`src/rtl/operand_issue_stage.sv`:
```
// ID->EX operand stage: GPR file with WB write-through, rt/immediate select, ID/EX register.
// Optional macro FORWARD_EX_EN adds EX->EX forwarding of alu_result into the operand reads.

// One GPR read port. Reg 0 reads as zero, and a same-cycle WB write to src wins over the array.
module operand_issue_read #(
  parameter int DATA_W = 32,
  parameter int ADDR_W = 5
) (
  input  logic [ADDR_W-1:0] src,
  input  logic [DATA_W-1:0] gpr_val,
  input  logic              wb_en,
  input  logic [ADDR_W-1:0] wb_addr,
  input  logic [DATA_W-1:0] wb_data,
  output logic [DATA_W-1:0] val
);
  always_comb begin
    val = gpr_val;
    if (src == '0)                      val = '0;
    else if (wb_en && (wb_addr == src)) val = wb_data;
  end
endmodule

module operand_issue_stage #(
  parameter int DATA_W = 32,
  parameter int ADDR_W = 5
) (
  input  logic              clk,
  input  logic              rst_n,
  input  logic              in_valid,
  input  logic              stall,
  input  logic              flush,
  input  logic [ADDR_W-1:0] rs_addr,
  input  logic [ADDR_W-1:0] rt_addr,
  input  logic [15:0]       imm16,
  input  logic              use_imm,
  input  logic              sign_ext,
  input  logic [2:0]        alu_op,
  input  logic [ADDR_W-1:0] dst_addr,
  input  logic              reg_write,
  input  logic              wb_en,
  input  logic [ADDR_W-1:0] wb_addr,
  input  logic [DATA_W-1:0] wb_data,
  input  logic [DATA_W-1:0] alu_result,
  output logic              ex_valid,
  output logic [DATA_W-1:0] ex_a,
  output logic [DATA_W-1:0] ex_b,
  output logic [2:0]        ex_alu_ctr,
  output logic [ADDR_W-1:0] ex_dst,
  output logic              ex_reg_write
);
  localparam int NREG    = 1 << ADDR_W;
  localparam int NUM_SRC = 2;  // port 0 = rs (A), port 1 = rt (B)

  typedef struct packed {
    logic [DATA_W-1:0] a;
    logic [DATA_W-1:0] b;
    logic [2:0]        alu_ctr;
    logic [ADDR_W-1:0] dst;
  } idex_t;

  logic [NREG-1:0][DATA_W-1:0]    gpr;
  logic [NUM_SRC-1:0][ADDR_W-1:0] src_addr;
  logic [NUM_SRC-1:0][DATA_W-1:0] rd_val;
  logic [NUM_SRC-1:0][DATA_W-1:0] src_val;
  logic [DATA_W-1:0]              imm_ext;
  idex_t                          ex_d, ex_q;
  logic                           vld_q, rw_q;

  // Entry 0 is never written, so it stays at its reset value of zero.
  always_ff @(posedge clk or negedge rst_n) begin
    if (!rst_n)                         gpr <= '0;
    else if (wb_en && (wb_addr != '0)) gpr[wb_addr] <= wb_data;
  end

  assign src_addr = {rt_addr, rs_addr};

  generate
    for (genvar g = 0; g < NUM_SRC; g++) begin : g_src
      operand_issue_read #(.DATA_W(DATA_W), .ADDR_W(ADDR_W)) u_rd (
        .src     (src_addr[g]),
        .gpr_val (gpr[src_addr[g]]),
        .wb_en   (wb_en),
        .wb_addr (wb_addr),
        .wb_data (wb_data),
        .val     (rd_val[g])
      );
`ifdef FORWARD_EX_EN
      // The instruction sitting in ID/EX is newer than anything in WB, so its result wins.
      assign src_val[g] = (vld_q && rw_q && (ex_q.dst != '0) && (ex_q.dst == src_addr[g]))
                          ? alu_result : rd_val[g];
`else
      assign src_val[g] = rd_val[g];
`endif
    end
  endgenerate

`ifndef FORWARD_EX_EN
  logic unused_alu_result;
  assign unused_alu_result = ^alu_result;
`endif

  assign imm_ext = sign_ext ? {{(DATA_W-16){imm16[15]}}, imm16} : {{(DATA_W-16){1'b0}}, imm16};

  always_comb begin
    ex_d         = '0;
    ex_d.a       = src_val[0];
    ex_d.b       = use_imm ? imm_ext : src_val[1];
    ex_d.alu_ctr = alu_op;
    ex_d.dst     = dst_addr;
  end

  // flush > stall > load; a flush leaves the data fields as they were.
  always_ff @(posedge clk or negedge rst_n) begin
    if (!rst_n) begin
      vld_q <= 1'b0;
      rw_q  <= 1'b0;
      ex_q  <= '{a: '0, b: '0, alu_ctr: 3'b010, dst: '0};
    end else if (flush) begin
      vld_q <= 1'b0;
      rw_q  <= 1'b0;
    end else if (!stall) begin
      vld_q <= in_valid;
      rw_q  <= reg_write & in_valid;
      ex_q  <= ex_d;
    end
  end

  assign ex_valid     = vld_q;
  assign ex_reg_write = rw_q;
  assign ex_a         = ex_q.a;
  assign ex_b         = ex_q.b;
  assign ex_alu_ctr   = ex_q.alu_ctr;
  assign ex_dst       = ex_q.dst;
endmodule

```
`config.mk`:
```
export PLATFORM = asap7
export DESIGN_NAME = operand_issue_stage
export DESIGN_NICKNAME = d
export VERILOG_FILES = /design/src/rtl/operand_issue_stage.sv
export SDC_FILE = /design/constraint.sdc
export NUM_CORES = 2
export LEC_CHECK = 0
export BUFFER_PORTS_ARGS = -buffer_cell BUFx2_ASAP7_75t_R
export CORE_MARGIN = 1
export CORE_UTILIZATION = 68
export CORNER = BC
export DETAILED_ROUTE_END_ITERATION = 6
export GPL_TIMING_DRIVEN = 0
export PLACE_DENSITY = 0.95
export SYNTH_ARGS = -nofsm -noshare
export SYNTH_HDL_FRONTEND = slang
export SYNTH_SLANG_ARGS = --single-unit
```
`constraint.sdc`:
```
# times in ps, capacitances in fF
create_clock -name clk -period 588 [get_ports clk]
set_input_delay 88.2 -clock clk [delete_from_list [all_inputs] [get_ports clk]]
set_output_delay 88.2 -clock clk [all_outputs]
set_load 2 [all_outputs]
```
`asap7_excerpts/config.mk`:
```
# From asap7/config.mk (excerpt)
# A value set with ?= is a default, which the design's own settings replace.
export DONT_USE_CELLS          = *x1p*_ASAP7* *xp*_ASAP7*
export DONT_USE_CELLS          += SDF* ICG*
export IO_PLACER_H             ?= M4
export IO_PLACER_V             ?= M5
export MIN_ROUTING_LAYER       ?= M2
export MIN_CLK_ROUTING_LAYER   ?= M4
export MAX_ROUTING_LAYER       ?= M7
```
`asap7_excerpts/tech.lef`:
```
# From asap7/lef/asap7_tech_1x_201209.lef (excerpt)
LAYER M2
  TYPE ROUTING ;
  DIRECTION HORIZONTAL ;
  WIDTH 0.018 ;
  PITCH 0.045 0.036 ;
END M2
LAYER M3
  TYPE ROUTING ;
  DIRECTION VERTICAL ;
  PITCH 0.036 ;
  WIDTH 0.018 ;
END M3
LAYER M4
  TYPE ROUTING ;
  DIRECTION HORIZONTAL ;
  PITCH 0.048 ;
  WIDTH 0.024 ;
END M4
LAYER M5
  TYPE ROUTING ;
  DIRECTION VERTICAL ;
  PITCH 0.048 ;
  WIDTH 0.024 ;
END M5
LAYER M6
  TYPE ROUTING ;
  DIRECTION HORIZONTAL ;
  PITCH 0.064 ;
  WIDTH 0.032 ;
END M6
LAYER M7
  TYPE ROUTING ;
  DIRECTION VERTICAL ;
  PITCH 0.064 ;
  WIDTH 0.032 ;
  TYPE ROUTING ;
  DIRECTION VERTICAL ;
END M7
# From asap7/lef/asap7sc7p5t_28_R_1x_220121a.lef (excerpt)
SITE asap7sc7p5t
  CLASS CORE ;
  SIZE 0.054 BY 0.270 ;
END asap7sc7p5t
```
`asap7_excerpts/setRC.tcl`:
```
# From asap7/setRC.tcl (excerpt)
# kohm/um and fF/um, for estimates until the routed wires are extracted.
set_layer_rc -layer M2 -resistance 4.62311E-02 -capacitance 1.84542E-01
set_layer_rc -layer M3 -resistance 3.63251E-02 -capacitance 1.53955E-01
set_layer_rc -layer M4 -resistance 2.03083E-02 -capacitance 1.89434E-01
set_layer_rc -layer M5 -resistance 1.93005E-02 -capacitance 1.71593E-01
set_layer_rc -layer M6 -resistance 1.18619E-02 -capacitance 1.76146E-01
set_layer_rc -layer M7 -resistance 1.25311E-02 -capacitance 1.47030E-01
set_wire_rc -signal -resistance 3.23151E-02 -capacitance 1.73323E-01
set_wire_rc -clock -resistance 5.13971E-02 -capacitance 1.44549E-01
```
`asap7_excerpts/cells.lib`:
```
/* Parts of the Liberty data used for synthesis and timing (excerpt, values as in the source).
   Cells: for some kinds of gate, the type with the most total area after synthesis. Some cells of
   the worst setup path after synthesis are included. Some of that path's arcs have their delay
   table, with only the index points near the path's slews and loads. Of an arc's conditions, only
   those that set its delay on the path are kept. All files have the units and conditions of the
   first. Other cells, attributes and tables are omitted. */
/* asap7/lib/NLDM/asap7sc7p5t_AO_RVT_FF_nldm_211120.lib.gz */
library (asap7sc7p5t_AO_RVT_FF_nldm_211120) {
  delay_model : table_lookup;
  capacitive_load_unit (1,ff);
  leakage_power_unit : "1pW";
  time_unit : "1ps";
  voltage_unit : "1V";
  nom_temperature : 0;
  nom_voltage : 0.77;
  operating_conditions (PVT_0P77V_0C) {
    process : 1;
    temperature : 0;
    voltage : 0.77;
  }
  cell (AO21x1_ASAP7_75t_R) {
    area : 0.08748;
    leakage_power () {
      value : 82.0151;
    }
    pin (Y) {
      direction : output;
      function : "(A1 * A2) + (B)";
    }
    pin (A1) {
      direction : input;
      capacitance : 0.620008;
      rise_capacitance : 0.620008;
      fall_capacitance : 0.611597;
    }
    pin (A2) {
      direction : input;
      capacitance : 0.634173;
      rise_capacitance : 0.634173;
      fall_capacitance : 0.634001;
    }
    pin (B) {
      direction : input;
      capacitance : 0.634463;
      rise_capacitance : 0.626818;
      fall_capacitance : 0.634463;
    }
  }
}
/* asap7/lib/NLDM/asap7sc7p5t_INVBUF_RVT_FF_nldm_220122.lib.gz */
library (asap7sc7p5t_INVBUF_RVT_FF_nldm_211120) {
  lu_table_template (delay_template_7x7_x1) {
    variable_1 : input_net_transition;
    variable_2 : total_output_net_capacitance;
  }
  cell (BUFx2_ASAP7_75t_R) {
    area : 0.0729;
    pin (Y) {
      direction : output;
      function : "A";
      timing () {
        related_pin : "A";
        timing_sense : positive_unate;
        timing_type : combinational;
        cell_rise (delay_template_7x7_x1) {
          index_1 ("5, 10, 20, 40");
          index_2 ("2.88, 5.76, 11.52");
          values ( \
            "15.1458, 19.2469, 27.0069", \
            "16.6819, 20.7855, 28.5441", \
            "19.4002, 23.4934, 31.2509", \
            "23.184, 27.2907, 35.1222" \
          );
        }
      }
    }
    pin (A) {
      direction : input;
      capacitance : 0.577042;
      rise_capacitance : 0.577042;
      fall_capacitance : 0.576706;
    }
  }
}
/* asap7/lib/NLDM/asap7sc7p5t_OA_RVT_FF_nldm_211120.lib.gz */
library (asap7sc7p5t_OA_RVT_FF_nldm_211120) {
  lu_table_template (delay_template_7x7_x1) {
    variable_1 : input_net_transition;
    variable_2 : total_output_net_capacitance;
  }
  cell (OA211x2_ASAP7_75t_R) {
    area : 0.11664;
    pin (Y) {
      direction : output;
      function : "(A1 * B * C) + (A2 * B * C)";
      timing () {
        related_pin : "B";
        timing_sense : positive_unate;
        timing_type : combinational;
        when : "(A1 * A2 * C)";
        cell_fall (delay_template_7x7_x1) {
          index_1 ("5, 10");
          index_2 ("1.44, 2.88");
          values ( \
            "25.5709, 28.4498", \
            "27.1545, 30.0301" \
          );
        }
      }
    }
    pin (A1) {
      direction : input;
      capacitance : 0.541166;
      rise_capacitance : 0.536639;
      fall_capacitance : 0.541166;
    }
    pin (A2) {
      direction : input;
      capacitance : 0.570419;
      rise_capacitance : 0.570067;
      fall_capacitance : 0.570419;
    }
    pin (B) {
      direction : input;
      capacitance : 0.437017;
      rise_capacitance : 0.437017;
      fall_capacitance : 0.430291;
    }
    pin (C) {
      direction : input;
      capacitance : 0.447261;
      rise_capacitance : 0.447261;
      fall_capacitance : 0.439142;
    }
  }
  cell (OA21x2_ASAP7_75t_R) {
    area : 0.10206;
    pin (Y) {
      direction : output;
      function : "(A1 * B) + (A2 * B)";
      timing () {
        related_pin : "A2";
        timing_sense : positive_unate;
        timing_type : combinational;
        cell_rise (delay_template_7x7_x1) {
          index_1 ("20, 40");
          index_2 ("1.44, 2.88");
          values ( \
            "19.3188, 21.8512", \
            "23.0486, 25.6471" \
          );
        }
      }
    }
    pin (A1) {
      direction : input;
      capacitance : 0.618357;
      rise_capacitance : 0.61012;
      fall_capacitance : 0.618357;
    }
    pin (A2) {
      direction : input;
      capacitance : 0.64849;
      rise_capacitance : 0.64849;
      fall_capacitance : 0.648421;
    }
    pin (B) {
      direction : input;
      capacitance : 0.636321;
      rise_capacitance : 0.636321;
      fall_capacitance : 0.629252;
    }
  }
  cell (OA22x2_ASAP7_75t_R) {
    area : 0.1458;
    pin (Y) {
      direction : output;
      function : "(A1 * B1) + (A1 * B2) + (A2 * B1) + (A2 * B2)";
      timing () {
        related_pin : "B2";
        timing_sense : positive_unate;
        timing_type : combinational;
        when : "(A1 * !A2 * !B1)";
        cell_rise (delay_template_7x7_x1) {
          index_1 ("5, 10");
          index_2 ("1.44, 2.88, 5.76");
          values ( \
            "16.3775, 18.9267, 23.3133", \
            "17.3118, 19.8696, 24.2356" \
          );
        }
      }
    }
    pin (A1) {
      direction : input;
      capacitance : 0.610814;
      rise_capacitance : 0.603169;
      fall_capacitance : 0.610814;
    }
    pin (A2) {
      direction : input;
      capacitance : 0.649591;
      rise_capacitance : 0.649288;
      fall_capacitance : 0.649591;
    }
    pin (B1) {
      direction : input;
      capacitance : 0.563203;
      rise_capacitance : 0.563203;
      fall_capacitance : 0.562858;
    }
    pin (B2) {
      direction : input;
      capacitance : 0.618206;
      rise_capacitance : 0.618206;
      fall_capacitance : 0.611621;
    }
  }
  cell (OA31x2_ASAP7_75t_R) {
    area : 0.2187;
    pin (Y) {
      direction : output;
      function : "(A1 * B1) + (A2 * B1) + (A3 * B1)";
      timing () {
        related_pin : "B1";
        timing_sense : positive_unate;
        timing_type : combinational;
        when : "(A1 * !A2 * !A3)";
        cell_rise (delay_template_7x7_x1) {
          index_1 ("5, 10");
          index_2 ("1.44, 2.88");
          values ( \
            "21.1732, 23.9734", \
            "22.1889, 24.9724" \
          );
        }
      }
    }
    pin (A1) {
      direction : input;
      capacitance : 0.976859;
      rise_capacitance : 0.958731;
      fall_capacitance : 0.976859;
    }
    pin (A2) {
      direction : input;
      capacitance : 0.981166;
      rise_capacitance : 0.965254;
      fall_capacitance : 0.981166;
    }
    pin (A3) {
      direction : input;
      capacitance : 1.15869;
      rise_capacitance : 1.15869;
      fall_capacitance : 1.1571;
    }
    pin (B1) {
      direction : input;
      capacitance : 0.556164;
      rise_capacitance : 0.556164;
      fall_capacitance : 0.54864;
    }
  }
}
/* asap7/lib/NLDM/asap7sc7p5t_SIMPLE_RVT_FF_nldm_211120.lib.gz */
library (asap7sc7p5t_SIMPLE_RVT_FF_nldm_250407) {
  lu_table_template (delay_template_7x7) {
    variable_1 : input_net_transition;
    variable_2 : total_output_net_capacitance;
  }
  cell (NAND3x1_ASAP7_75t_R) {
    area : 0.16038;
    pin (Y) {
      direction : output;
      function : "(!A) + (!B) + (!C)";
      timing () {
        related_pin : "C";
        timing_sense : negative_unate;
        timing_type : combinational;
        cell_rise (delay_template_7x7) {
          index_1 ("10, 20");
          index_2 ("2.88, 5.76, 11.52");
          values ( \
            "18.5541, 26.3416, 41.675", \
            "21.9882, 29.7872, 45.1398" \
          );
        }
      }
    }
    pin (A) {
      direction : input;
      capacitance : 1.42068;
      rise_capacitance : 1.41627;
      fall_capacitance : 1.42068;
    }
    pin (B) {
      direction : input;
      capacitance : 1.38196;
      rise_capacitance : 1.38196;
      fall_capacitance : 1.33708;
    }
    pin (C) {
      direction : input;
      capacitance : 1.33341;
      rise_capacitance : 1.33341;
      fall_capacitance : 1.28371;
    }
  }
  cell (NOR2x1_ASAP7_75t_R) {
    area : 0.08748;
    cell_leakage_power : 45.8729;
    leakage_power () {
      value : 45.8729;
    }
    pin (Y) {
      direction : output;
      function : "(!A * !B)";
    }
    pin (A) {
      direction : input;
      capacitance : 1.08944;
      rise_capacitance : 1.05275;
      fall_capacitance : 1.08944;
    }
    pin (B) {
      direction : input;
      capacitance : 1.10419;
      rise_capacitance : 1.10419;
      fall_capacitance : 1.10223;
    }
  }
  cell (XNOR2x2_ASAP7_75t_R) {
    area : 0.16038;
    pin (Y) {
      direction : output;
      function : "(A * B) + (!A * !B)";
      timing () {
        related_pin : "A";
        timing_sense : negative_unate;
        timing_type : combinational;
        when : "!B";
        cell_fall (delay_template_7x7) {
          index_1 ("10, 20, 40");
          index_2 ("1.44, 2.88");
          values ( \
            "25.8455, 28.4222", \
            "28.2334, 30.7988", \
            "31.4746, 34.0404" \
          );
        }
      }
    }
    pin (A) {
      direction : input;
      capacitance : 1.08224;
      rise_capacitance : 1.07583;
      fall_capacitance : 1.08224;
    }
    pin (B) {
      direction : input;
      capacitance : 1.01434;
      rise_capacitance : 1.01434;
      fall_capacitance : 0.918217;
    }
  }
}
/* asap7/lib/NLDM/asap7sc7p5t_SEQ_RVT_FF_nldm_220123.lib */
library (asap7sc7p5t_SEQ_RVT_FF_nldm_220123) {
  cell (DFFASRHQNx1_ASAP7_75t_R) {
    area : 0.37908;
    leakage_power () {
      value : 190.671;
    }
    pin (QN) {
      direction : output;
      function : "IQN";
    }
    pin (CLK) {
      direction : input;
      capacitance : 0.503152;
      rise_capacitance : 0.503152;
      fall_capacitance : 0.502958;
    }
    pin (D) {
      direction : input;
      capacitance : 0.623429;
      rise_capacitance : 0.623429;
      fall_capacitance : 0.620511;
    }
    pin (RESETN) {
      direction : input;
      capacitance : 0.802909;
      rise_capacitance : 0.802909;
      fall_capacitance : 0.800303;
    }
    pin (SETN) {
      direction : input;
      capacitance : 1.16446;
      rise_capacitance : 1.16211;
      fall_capacitance : 1.16446;
    }
    ff (IQN,IQNN) {
      clear : "!SETN";
      clocked_on : "CLK";
      next_state : "!D";
      preset : "!RESETN";
    }
  }
}
```
After elaboration in Yosys (flattened, before gate mapping). Cells that the tools add are included.

Order comparisons: 4. Equal/unequal tests: 3. Muxes and demuxes: 17. Bitwise operators: 3. Reduce and logical (&&, ||, !) cells: 8.

Operators with widths (number): $bwmux 1024 (1); $bmux 32 s5 (2); $mux 32 (9); $demux 32 s5 (1); $lt 5x6->1 const B (3); $eq 5x5->1 (2); $logic_not 5->1 (2); $ge 5x1->1 const B (1); $reduce_bool 5->1 (1); $logic_and 1x1->1 (4); $mux 1 (4); $ne 2x1->1 const B (1); $not 1->1 (2); $reduce_and 2->1 (1); $and 1x1->1 (1).

Bits in registers: 1098. Input bits: 112. Output and inout port bits: 74. Word-level logic and storage cells: 73.

Depth between registers and ports, before layout.
Depth after elaboration: 5. Mapped depth: 10. Gate-level depth less buffers: 6.

Modules after synthesis. From an unflattened synthesis, not the netlist that was laid out.

Cells, all modules: 7522. Area total of the unflattened synthesis: 999.809 um2.

By module, submodules not included: operand_issue_stage (times used 1, cells each 7272, area each 973.886 um2); operand_issue_read (times used 2, cells each 125, area each 12.962 um2).

Worst setup path before layout. OpenSTA, ideal clock, no wires.

Path type: input port to flip-flop. Start: input port wb_addr[4]. End: register ex_q (netlist bit ex_b[16]). Arrival: 261.5 ps. Data required time: 573.2 ps. Slack: 311.7 ps. Stages: 8. Path buffers: 2. Path through: BUFx2 > XNOR2x2 > OA211x2 > NAND3x1 > BUFx2 > OA21x2 > OA22x2 > OA31x2.

Longest elaborated chain between the ends: 5.

Ends and longest elaborated chain: from (decl) (line 41) `input logic [ADDR_W-1:0] wb_addr,`; $eq 5x5->1 (line 19) `else if (wb_en && (wb_addr == src)) val = wb_data;`; $logic_and 1x1->1 (line 19); $mux 32 (line 19); $mux 32 (line 18) `if (src == '0) val = '0;`; $mux 32 (line 107) `ex_d.b = use_imm ? imm_ext : src_val[1];`; to (signal assigned) (line 117) `ex_q <= '{a: '0, b: '0, alu_ctr: 3'b010, dst: '0};`; to (decl) (line 66) `idex_t ex_d, ex_q;`.

No other way between the ends. A chain may end at the register's enable or synchronous reset.

Cells and area after synthesis, for the excerpt's cell types.
Cells by type: DFFASRHQNx1 (number 1066, total area 404.099 um2); AO21x1 (number 1340, total area 117.223 um2); NOR2x1 (number 1080, total area 94.478 um2); OA211x2 (number 738, total area 86.080 um2); BUFx2 (number 681, total area 49.645 um2); OA21x2 (number 159, total area 16.228 um2); OA31x2 (number 17, total area 3.718 um2); OA22x2 (number 25, total area 3.645 um2); XNOR2x2 (number 6, total area 0.962 um2); NAND3x1 (number 1, total area 0.160 um2); other types (27) (number 2314, total area 194.993 um2); all cells (number 7427, total area 971.232 um2).

Worst setup path after synthesis, arc by arc. OpenSTA, ideal clock, no wires.

Path type: input port to flip-flop. Arrival at the input port: 88.2 ps.

Arc by arc: BUFx2 (pins A to Y, edge in and out rise to rise, slew at the input 0.0 ps, fanout 10, load 7.16 fF, cell delay 19.6 ps); XNOR2x2 (pins A to Y, edge in and out rise to fall, slew at the input 24.1 ps, fanout 1, load 0.43 fF, cell delay 27.1 ps); OA211x2 (pins B to Y, edge in and out fall to fall, slew at the input 6.2 ps, fanout 2, load 1.86 fF, cell delay 26.8 ps); NAND3x1 (pins C to Y, edge in and out fall to rise, slew at the input 12.3 ps, fanout 6, load 3.20 fF, cell delay 20.2 ps); BUFx2 (pins A to Y, edge in and out rise to rise, slew at the input 29.4 ps, fanout 10, load 6.48 fF, cell delay 26.3 ps); OA21x2 (pins A2 to Y, edge in and out rise to rise, slew at the input 22.5 ps, fanout 1, load 0.62 fF, cell delay 18.3 ps); OA22x2 (pins B2 to Y, edge in and out rise to rise, slew at the input 6.6 ps, fanout 1, load 0.56 fF, cell delay 15.1 ps); OA31x2 (pins B1 to Y, edge in and out rise to rise, slew at the input 6.5 ps, fanout 1, load 0.62 fF, cell delay 19.9 ps).

Arrival: 261.5 ps. Data required time: 573.2 ps. Slack: 311.7 ps.

==> metrics.md <==
| Metric | Value |
|---|---|
| Status | `finished with violations` |
| Violated checks | `slew limit` |
| Pins Over Slew Limit | `about 90` |
| First drt pass iteration count | `7` |
| Crit end category | `asynchronous set/reset pin` |
| WL final | `between 40000 and 50000 microns` |
| Synth area leader | `DFFASRHQNx1` |
| RSZ-0062 raised after global routing | `false` |
| Die H | `~40 microns` |
| Critical path arrival | `around 510 ps` |
| Layout cell share with drive strength beyond 1 | `0.256` |
| Worst Hold End | `ex_reg_write` |
| CTS Buf Count | `between 50 and 60` |
| Initial drt markers | `around 5400` |
| Post-DP HPWL | `a little over 30000 microns` |
| CTS Buffer Depth | `3` |
| Crit start category | `input port` |
| Reg2Reg Setup Slack | `368 ps` |
| CTS Root Cell | `BUFx8` |
| Pre-CTS WS | `roughly 220 ps` |
| Gr usage total | `0.307` |
| Leakage | `0.528 uW` |
| CTS resizes | `0` |
| HP Class | `input port to register` |
| Area after DPL | `1040 sq um` |
| Avg Cell Area, Syn | `around 0.13 sq um` |
| Most frequent cell after synthesis | `AO21x1` |
| Vias per cell | `about 10` |
| First-pass GRT wire length | `around 55000 microns` |
| Clk slew on worst S/H paths | `14 ps` |
| FF+latch count, synth | `1066` |
| Die width | `between 30 and 40 microns` |
| Power Total | `approximately 9400 uW` |
| Maximum VDD drop | `~6.6 mV` |
| Layout Cells excl Fill | `between 9000 and 10000` |
| Number of nets in the layout | `roughly 8800` |
| Area Growth Syn to Fin | `9.75%` |
| Sequential element share of the synthesized area | `0.416` |
| Placed Instances | `about 9000` |
| Setup CP Type | `input port to asynchronous set/reset pin` |
| Worst skew pair latency | `approximately 94 ps` |
| Routed vias | `about 93000` |
| Row cnt | `139` |
| Mapped Cells | `between 7000 and 8000` |
| Slew margin rel. | `-0.164` |
| Filler cell count | `6371` |
| Critical Path RT | `between 600 and 700 ps` |
| Area share of fa/ha/maj cells after synthesis | `0` |
| Gr ovfl total | `0` |
| Asr flop ratio synth | `1.00` |
| RR Startpoint | `gpr[1014]` |
| Synth top area share | `0.416` |
| DRC viols | `0` |
| PD cells | `between 8000 and 9000 nW/um^2` |
| Least-Margin Pin Slew | `372 ps` |
| Die ar. | `1580 sq um` |
| Mapped Area | `971 sq um` |
| Synth area leaders | `DFFASRHQNx1 (42%), AO21x1 (12%), NOR2x1 (9.7%)` |
| Diodes inserted | `0` |
| Pin count of the biggest net entering global routing | `115` |
| Ys Warns | `1` |
| Top cells by count, synth | `AO21x1 (1340), NOR2x1 (1080), DFFASRHQNx1 (1066), NAND2x1 (785), OA211x2 (738)` |
| Hold Path Depth | `2` |
| Hold Vio Cnt, Final | `0` |
| Hold path startpoint | `flush` |
| Core Box Area | `1420 sq um` |
| Setup WS post-layout | `around 190 ps` |
| CTS HTree Levels | `2` |
| F_max | `2530 MHz` |
| Sink Count | `between 1000 and 1500` |
| Share of the clock period used by the worst path | `0.671` |
| Initial core utilization | `0.686` |
| Simple-gate share of the synthesized area | `0.213` |
| Final Critical Period | `395 ps` |
| Post-synth cell types | `37` |
| DR WL/cell | `approximately 4.7 microns` |
| Gpl congestion | `0.857` |
| Fin area | `approximately 1100 sq um` |
| I/O pin cnt | `~190` |
| R2r worst-path depth | `6` |
| Setup TNS | `0 ps` |
| Clock Skews | `about 12 ps` |
| PortBufs | `144` |
| Reg-to-reg endpoint | `ex_a[22]` |
| Max-cap viol count | `0` |
| Max FO, Critical Path | `about 110` |
| Compound-Gate Fraction of Synth Area | `0.284` |
| Synth Flop Type | `DFFASRHQNx1` |
| Final ANT Viol Nets | `0` |
| Vias in the first global route | `approximately 76000` |
| Post-CTS setup buffers | `0` |
| Largest family of logic cells by synthesized area | `compound AO/OA/AOI/OAI gates` |
| TritonCTS clock tree | `done` |
| Xor-xnor portion of the synthesized cell area | `0.000991` |
| Finish-stage setup viols | `0` |
==> timing repair <==
| action | in CTS | in global routing |
|---|---|---|
| endpoints found under the setup margin | 0 | 0 |
| endpoints found under the hold margin | 1 | 0 |
| hold buffers | 1 | 0 |
==> layout by cell type, fill, tap and decap left out, types with 126 or more instances in the layout <==
| cell type | count |
|---|---|
| AO21x1 | 1340 |
| NOR2x1 | 1080 |
| DFFASRHQNx1 | 1066 |
| TIEHIx1 | 1066 |
| BUFx2 | 831 |
| NAND2x1 | 785 |
| OA211x2 | 738 |
| INVx1 | 624 |
| OA21x2 | 159 |
| OR3x1 | 145 |
| AND2x2 | 126 |
==> power by group <==
group	switching, uW	internal (uW)
registers	776	3380
logic	1590	1600
clock network	1040	1050
==> registers in the layout, indices dropped and copies added, names as in the netlist <==
| name | count |
|---|---|
| ex_dst | 5 |
| ex_a | 32 |
| gpr | 992 |
| ex_b | 32 |
| ex_alu_ctr | 3 |
| ex_reg_write | 1 |
| ex_valid | 1 |
==> metal layers <==
| layer | track usage | wire, microns | share of wire |
|---|---|---|---|
| M3 | 0.502 | 15900 | 0.37 |
| M5 | 0.243 | 5980 | 0.14 |
| M2 | 0.529 | 7200 | 0.17 |
| M6 | 0.0211 | 1520 | 0.036 |
| M4 | 0.266 | 11400 | 0.27 |
| M7 | 0.0141 | 412 | 0.0097 |
==> worst max-delay path, stage by stage <==
cell	delay, ps
BUFx2	11
BUFx8	23
BUFx16f	34
BUFx24	46
BUFx24	45
==> logic make-up (layout without fill, tap and decap cells) <==
family / Yosys count / in the layout
and+or+nand+nor: 2360 / 2360
DFF: 1066 / 1066
buffers and inverters: 1364 / 1620
AOI/OAI and AO/OA: 2630 / 2630
xor gates and xnor gates: 6 / 6
other: 1 / 1066
==> layout make-up <==
type | count | area, sq um | area share
buffer | 738 | 55.7 | 0.0523
inverter | 626 | 27.4 | 0.0257
multi-input combinational | 4996 | 484 | 0.454
tap | 348 | 10.1 | 0.00952
tie | 1066 | 46.6 | 0.0437
sequential | 1066 | 404 | 0.379
clock buffer | 80 | 21.3 | 0.0199
timing repair buffer | 155 | 14.3 | 0.0135
clock inverter | 21 | 2.35 | 0.00220
==> metrics by stage <==
stage | hold slack (ps) | util
2_1_floorplan | 46.9 | -
3_3_place_gp | 47.9 | 0.733
3_5_place_dp | 47.7 | 0.736
4_1_cts | 6.41 | 0.752
5_1_grt | 7.95 | 0.752
6_report | 10.8 | 0.752
==> how the worst max path moves through the flow <==
stage	depth (start not counted)	start	slack (ps)	to
after floorplan	8	wb_addr[4]	312	ex_b[16]
after global placement	1	rst_n	-1428	ex_alu_ctr[1]
after detailed placement	9	rt_addr[2]	216	ex_b[10]
after CTS	9	rt_addr[2]	305	ex_b[10]
after global routing	5	rst_n	266	gpr[872]
final	5	rst_n	193	gpr[934]
Note: power is estimated with default switching activity, not from simulation.
